## src/rtl/axi_lite_pkg.sv

```systemverilog
// axi_lite_pkg
//   Shared AXI4-Lite constants and the initiator state type.
//   RESP_* : the four AXI response encodings.
//   master_state_t : state encoding for axi_lite_master_if.
package axi_lite_pkg;

  localparam logic [1:0] RESP_OKAY   = 2'b00;
  localparam logic [1:0] RESP_EXOKAY = 2'b01;
  localparam logic [1:0] RESP_SLVERR = 2'b10;
  localparam logic [1:0] RESP_DECERR = 2'b11;

  typedef enum logic [2:0] {
    IDLE    = 3'd0,
    WR_REQ  = 3'd1,
    WR_RESP = 3'd2,
    RD_REQ  = 3'd3,
    RD_DATA = 3'd4,
    RSP     = 3'd5
  } master_state_t;

endpackage

```

## src/rtl/axi_lite_master_if.sv

```systemverilog
// axi_lite_master_if
//   Single-outstanding AXI4-Lite initiator: converts a cmd/rsp handshake
//   into one-beat AXI4-Lite writes or reads.
// Ports
//   m_axi_aclk, reset           clock, synchronous active-high reset
//   cmd_*                       command in (valid/ready, write, addr, wdata, wstrb)
//   rsp_*                       response out (valid/ready, rdata, resp)
//   m_axi_aw*/w*/b*/ar*/r*      AXI4-Lite initiator channels
//   err_count, err_clear        only with AXI_LITE_MASTER_ERR_CNT_EN defined:
//                               saturating count of non-OKAY responses
//
// state   | meaning
// --------+-----------------------------------------------
// IDLE    | cmd_ready high, waiting for a command
// WR_REQ  | AW and W offered; each drops after its handshake
// WR_RESP | bready high, waiting for bvalid
// RD_REQ  | arvalid high, waiting for arready
// RD_DATA | rready high, waiting for rvalid
// RSP     | rsp_valid high, waiting for rsp_ready
module axi_lite_master_if
  import axi_lite_pkg::*;
#(
  parameter int C_M_AXI_ADDR_WIDTH = 32
) (
  input  logic                          m_axi_aclk,
  input  logic                          reset,
  input  logic                          cmd_valid,
  output logic                          cmd_ready,
  input  logic                          cmd_write,
  input  logic [C_M_AXI_ADDR_WIDTH-1:0] cmd_addr,
  input  logic [31:0]                   cmd_wdata,
  input  logic [3:0]                    cmd_wstrb,
  output logic                          rsp_valid,
  input  logic                          rsp_ready,
  output logic [31:0]                   rsp_rdata,
  output logic [1:0]                    rsp_resp,
  output logic                          m_axi_awvalid,
  input  logic                          m_axi_awready,
  output logic [C_M_AXI_ADDR_WIDTH-1:0] m_axi_awaddr,
  output logic [2:0]                    m_axi_awprot,
  output logic                          m_axi_wvalid,
  input  logic                          m_axi_wready,
  output logic [31:0]                   m_axi_wdata,
  output logic [3:0]                    m_axi_wstrb,
  input  logic                          m_axi_bvalid,
  output logic                          m_axi_bready,
  input  logic [1:0]                    m_axi_bresp,
  output logic                          m_axi_arvalid,
  input  logic                          m_axi_arready,
  output logic [C_M_AXI_ADDR_WIDTH-1:0] m_axi_araddr,
  output logic [2:0]                    m_axi_arprot,
  input  logic                          m_axi_rvalid,
  output logic                          m_axi_rready,
  input  logic [31:0]                   m_axi_rdata,
  input  logic [1:0]                    m_axi_rresp
`ifdef AXI_LITE_MASTER_ERR_CNT_EN
  ,
  output logic [15:0]                   err_count,
  input  logic                          err_clear
`endif
);

  master_state_t                 state;
  logic [C_M_AXI_ADDR_WIDTH-1:0] addr_q;
  logic [31:0]                   wdata_q;
  logic [3:0]                    wstrb_q;
  logic                          aw_done;
  logic                          w_done;
  logic [31:0]                   rdata_q;
  logic [1:0]                    resp_q;
  logic                          aw_hs;
  logic                          w_hs;

  // Gated with reset so no ready is advertised while reset is held.
  assign cmd_ready     = (state == IDLE) && !reset;
  assign rsp_valid     = (state == RSP);
  assign rsp_rdata     = rdata_q;
  assign rsp_resp      = resp_q;

  assign m_axi_awvalid = (state == WR_REQ) && !aw_done;
  assign m_axi_awaddr  = addr_q;
  assign m_axi_awprot  = 3'b000;
  assign m_axi_wvalid  = (state == WR_REQ) && !w_done;
  assign m_axi_wdata   = wdata_q;
  assign m_axi_wstrb   = wstrb_q;
  assign m_axi_bready  = (state == WR_RESP);
  assign m_axi_arvalid = (state == RD_REQ);
  assign m_axi_araddr  = addr_q;
  assign m_axi_arprot  = 3'b000;
  assign m_axi_rready  = (state == RD_DATA);

  assign aw_hs = m_axi_awvalid && m_axi_awready;
  assign w_hs  = m_axi_wvalid && m_axi_wready;

  always_ff @(posedge m_axi_aclk) begin
    if (reset) begin
      state   <= IDLE;
      addr_q  <= '0;
      wdata_q <= '0;
      wstrb_q <= '0;
      aw_done <= 1'b0;
      w_done  <= 1'b0;
      rdata_q <= '0;
      resp_q  <= '0;
    end else begin
      case (state)
        IDLE: begin
          if (cmd_valid) begin
            addr_q  <= cmd_addr;
            wdata_q <= cmd_wdata;
            wstrb_q <= cmd_wstrb;
            state   <= cmd_write ? WR_REQ : RD_REQ;
          end
        end
        WR_REQ: begin
          if (aw_hs) aw_done <= 1'b1;
          if (w_hs)  w_done  <= 1'b1;
          // Leave in the cycle the later of the two handshakes completes.
          if ((aw_done || aw_hs) && (w_done || w_hs)) begin
            aw_done <= 1'b0;
            w_done  <= 1'b0;
            state   <= WR_RESP;
          end
        end
        WR_RESP: begin
          if (m_axi_bvalid) begin
            resp_q  <= m_axi_bresp;
            rdata_q <= '0;
            state   <= RSP;
          end
        end
        RD_REQ: begin
          if (m_axi_arready) state <= RD_DATA;
        end
        RD_DATA: begin
          if (m_axi_rvalid) begin
            resp_q  <= m_axi_rresp;
            rdata_q <= m_axi_rdata;
            state   <= RSP;
          end
        end
        RSP: begin
          if (rsp_ready) state <= IDLE;
        end
        default: state <= IDLE;
      endcase
    end
  end

`ifdef AXI_LITE_MASTER_ERR_CNT_EN
  logic err_event;

  assign err_event = ((state == WR_RESP) && m_axi_bvalid && (m_axi_bresp != RESP_OKAY)) ||
                     ((state == RD_DATA) && m_axi_rvalid && (m_axi_rresp != RESP_OKAY));

  // Clear wins over a same-cycle increment; the count sticks at all-ones.
  always_ff @(posedge m_axi_aclk) begin
    if (reset || err_clear) begin
      err_count <= '0;
    end else if (err_event && (err_count != 16'hFFFF)) begin
      err_count <= err_count + 16'd1;
    end
  end
`endif

endmodule
```

## config.mk

```make
export PLATFORM = asap7
export DESIGN_NAME = axi_lite_master_if
export DESIGN_NICKNAME = d
export VERILOG_FILES = /design/src/rtl/axi_lite_pkg.sv /design/src/rtl/axi_lite_master_if.sv
export SDC_FILE = /design/constraint.sdc
export NUM_CORES = 1
export LEC_CHECK = 0
export BUFFER_PORTS_ARGS = -buffer_cell BUFx2_ASAP7_75t_R
export CAP_MARGIN = 20
export CELL_PAD_IN_SITES_DETAIL_PLACEMENT = 0
export CELL_PAD_IN_SITES_GLOBAL_PLACEMENT = 1
export CORE_ASPECT_RATIO = 0.9
export CORE_MARGIN = 2.5
export CORE_UTILIZATION = 30
export CORNER = TC
export DETAILED_ROUTE_END_ITERATION = 7
export PLACE_DENSITY = 0.7
export REMOVE_ABC_BUFFERS = 1
export SETUP_SLACK_MARGIN = 5.0
export SYNTH_ARGS = -nofsm -noshare
export SYNTH_HDL_FRONTEND = slang
export SYNTH_SLANG_ARGS = --single-unit
```

## constraint.sdc

```tcl
# times in ps, capacitances in fF
create_clock -name m_axi_aclk -period 680 [get_ports m_axi_aclk]
set_clock_uncertainty 15 [all_clocks]
set_input_delay 68 -clock m_axi_aclk [delete_from_list [all_inputs] [get_ports m_axi_aclk]]
set_output_delay 68 -clock m_axi_aclk [all_outputs]
set_load 0.5 [all_outputs]
```

# == Word-level counts from Yosys, hierarchy flattened ==
# Cells that the tools add are included.
# word_totals
regBits,107
elab_cells,57
input_bits,114
out_inout_bits,147
# classes
n_mux,18
reduce_logical,20
eq_ne,11
# ops
cell,n
2-to-1 mux 32 bit,2
case mux 32 bit (2 select lines),1
2-to-1 mux 3 bit,6
case mux 3 bit (6 select lines),1
== test 3 x 2 -> 1 bit (second input constant),2
== test 3 bit (second input constant),2
logical AND 1 bit,6
2-to-1 mux 2 bit,3
!= test 2 x 1 -> 1 bit (second input constant),3
!= test 2 bit (second input constant),3
AND reduction 2 bit,3
AND reduction 6 bit,1
nonzero test 2 bit,3
2-to-1 mux 1 bit,4
case mux 2 bit (2 select lines),1
== test 3 x 1 -> 1 bit (second input constant),1
logical NOT 1 bit,3
logical NOT 3 bit,1
AND reduction 3 bit,1
logical OR 1 bit,2

# == Longest topological paths before layout ==
# logic_depth
depth_word,7
mapped_depth,9
depth_no_buf,6

# == Worst setup path after synthesis ==
# No wires, ideal clock.
# synth_timing
kind,register -> output
start,register state[0]
end,output port cmd_ready
t_required_ps,597.0
stages_incl_launch_ff,7
setup_slack_ps,396.0
n_path_buf,4
arrival_ps,201.0
path_cell_list,DFFHQNx1 > BUFx6f > AND3x1 > BUFx3 > BUFx6f > BUFx2 > AND2x2
# synth_between
elab_chain_cells,2
# synth_rtl
element,line_no,rtl
"start, declared",axi_lite_master_if.sv:63,master_state_t state;
"start signal, assigned",axi_lite_master_if.sv:112,state <= cmd_write ? WR_REQ : RD_REQ;
logical NOT 3 bit,axi_lite_master_if.sv:75,assign cmd_ready = (state == IDLE) && !reset;
logical AND 1 bit,axi_lite_master_if.sv:75,
"end, declared",axi_lite_master_if.sv:28,"output logic cmd_ready,"
# Every way passes these cells.

# == Final worst setup path ==
# layout_timing
start,register state[2]
end,output port cmd_ready
# The elaborated chain is that of the path after synthesis.

==> impl_metrics.tcl <==
set metrics [dict create \
    status "complete, no violations" \
    finalHoldViolCount 0 \
    dieArea_sq_um 415.1 \
    vias 5602 \
    setup_viol 0 \
    slew_headroom_pct 21.40 \
    layout_common_cells "BUFx2 (254), INVx1 (110), DFFHQNx1 (107), OA211x2 (74), AO21x1 (71)" \
    synth.yosys.seq_area_share_pct 44.02 \
    required_ps 597 \
    drv_cap 0 \
    synth_area_leaders "DFFHQNx1 (44%), OA211x2 (12%), AO21x1 (8.8%), BUFx2 (7.2%), INVx1 (6.9%)" \
    first_iter_violations 110 \
    reg2reg_slack_ps 245 \
    hold_path.startpoint "cmd_addr[29]" \
    min_period_over_period_pct 64.41 \
    grt_max_degree 70 \
    whs_ps 10.08 \
    grt_pass1_vias 5192 \
    synth_xor_area_share_pct 0 \
    synth_top_area_cell "DFFHQNx1" \
    clockBufferDepth 2 \
    layout_commonest_cell "BUFx2" \
    die-width_um 21.20 \
    clock-root-buffer "BUFx4" \
    postCtsSetupBuffers 0 \
    wl_mm 2.246 \
    wire_per_inst_um 2.544 \
    max_freq_mhz 2283 \
    htree_levels 3 \
    cp_max_fo 69 \
    ant_nets 0 \
    grt_pass1_wl_mm 3.211 \
    p_leak_uw 0.08211 \
    dpl_cell_area_sq_um 86.53 \
    grt.overflow.total 0 \
    cts-resized-gates 0 \
    synth_comb_area_leader "compound AO/OA/AOI/OAI gates" \
    rsz0062_at_grt "false" \
    synthSimpleGateAreaFrac_pct 12.26 \
    grt.total_usage_pct 6.280 \
    r2r-start "state[2]$_SDFFE_PP0P_" \
    period_minus_slack_ps 438.0 \
    hold_class "primary input to flip-flop" \
    placed_cells 868 \
    pre_cts_ws_ps 243.5 \
    cts_sinks 107 \
    worstPathArrival_ps 355 \
    slew_viol_final 0 \
    synth_top_area_share_pct 44.02 \
    finalInstanceArea_sq_um 88.97 \
    post-dp-hpwl_mm 1.724 \
    cts_buffers 9 \
    nNetsFinal 887 \
    critPathKind "flip-flop to output port" \
    start_util_pct 30.67 \
    synth_cell_types 24 \
    rr_endpoint "rsp_resp[1]$_SDFFE_PP0P_" \
    syn_to_final_growth_pct 25.53 \
    syn_avg_cell_area_sq_um 0.1222 \
    critical_path.startpoint_type "flip-flop" \
    drive_gt1_share_pct 51.61 \
    rr_worst_depth 6 \
    path_clk_slew_ps 34 \
    worstMarginPinSlew_ps 251.5 \
    yosys_warnings 1 \
    m4_wirelength_um 532 \
    crit_path_end_kind "output port" \
    place.port_buffers 254 \
    ys_seq_elements 107 \
    synth-compound-area-share_pct 27.18 \
    min_path_cells 2 \
    peakVddDrop_mv 2.507 \
    core_area_sq_um 231.0 \
    power_density_nw_per_um2 8599 \
    drc 0 \
    rows 53 \
    antennaDiodeCount 0 \
    firstDrtPassIters 3 \
    cts_hold_buffers 0 \
    m3_length_um 704 \
    fin_setup_tns_ps 0 \
    die_h_um 19.58 \
    wl_m2_um 844 \
    synth_area_sq_um 70.87 \
    whs_endpoint "m_axi_araddr[29]$_SDFFE_PP0P_" \
    io-pin-count 261 \
    yosys.area_share.adder_pct 0 \
    gp_congestion 0.5243 \
    syn-instance-count 580 \
    stdcell_count 883 \
    worst_slack_ps 242.0 \
    cts_tree "done" \
    via_per_inst 6.344 \
    clock_latency_ps 68 \
]
layout make-up:
cell class	instances	area (sq um)
clock buffer	11	1.793
clock inverter	4	0.6415
sequential	107	31.20
inverter	113	4.986
timing repair buffer	260	19.04
tie	6	0.2624
tap	106	3.091
fill	1169	142.1
multi-input combinational	276	27.95
routing by layer:
| metal | global-route usage (%) | share of wire, % | vias to the layer above |
|---|---|---|---|
| M7 | 0 | 0 | - |
| M6 | 0 | 0 | 0 |
| M5 | 2.932 | 7.3 | 2 |
| M4 | 7.975 | 24 | 111 |
| M3 | 8.178 | 31 | 419 |
| M2 | 12.85 | 38 | 2865 |
| M1 | - | - | 2205 |
sequential cells by signal, indices dropped and copies added (netlist names):
name,cells
m_axi_wstrb,4
m_axi_wdata,32
rsp_rdata,32
rsp_resp,2
w_done,1
m_axi_araddr,32
state,3
aw_done,1
cells by family (layout without fill, tap and decap cells):
family / count (synthesis) / count (layout)
buffers and inverters: 196 / 388
AO/OA/AOI/OAI: 185 / 185
flip-flops: 107 / 107
AND/OR/NAND/NOR: 91 / 91
other: 1 / 6
through the flow:
| stage | total power (uW) | util (%) |
|---|---|---|
| 2_1_floorplan | 533.1 | - |
| 3_3_place_gp | 655.0 | 37.45 |
| 3_5_place_dp | 653.7 | 37.45 |
| 4_1_cts | 774.9 | 38.51 |
| 5_1_grt | 799.4 | 38.51 |
| 6_report | 765.0 | 38.51 |
worst max-delay path by stage:
stage	slack, ps	startpoint	end	cells after the start
2_1_floorplan	162	state[2]$_SDFFE_PP0P_	m_axi_araddr[0]$_SDFFE_PP0P_	3
3_3_place_gp	248	state[2]$_SDFFE_PP0P_	rsp_resp[0]$_SDFFE_PP0P_	6
3_5_place_dp	243	state[2]$_SDFFE_PP0P_	rsp_resp[1]$_SDFFE_PP0P_	6
4_1_cts	223	state[2]$_SDFFE_PP0P_	cmd_ready	4
5_1_grt	222	state[2]$_SDFFE_PP0P_	rsp_resp[1]$_SDFFE_PP0P_	6
6_report	242	state[2]$_SDFFE_PP0P_	cmd_ready	4
critical path, stage by stage, from the launching register on:
cell and delay [ps]:
DFFHQNx1 93, AND3x1 49, BUFx3 76, AND2x2 43, BUFx2 19
synthesized netlist by cell type, drive strengths merged:
cell    instances
OR2             1
OA211          74
NAND2          38
OR3             4
AND2            5
OAI21           3
BUF            83
INV           113
AOI211          4
TIELO           1
OA21           33
AO21           71
AND5            1
DFFHQN        107
NOR2           35
NAND3           1
AND4            2
AND3            3
OR4             1
report_power, final:
part | switching (uW) | internal (uW)
Sequential | 21.5 | 268
Clock | 67.1 | 57.3
Combinational | 171 | 181
Power figures use the tool's default switching activity.
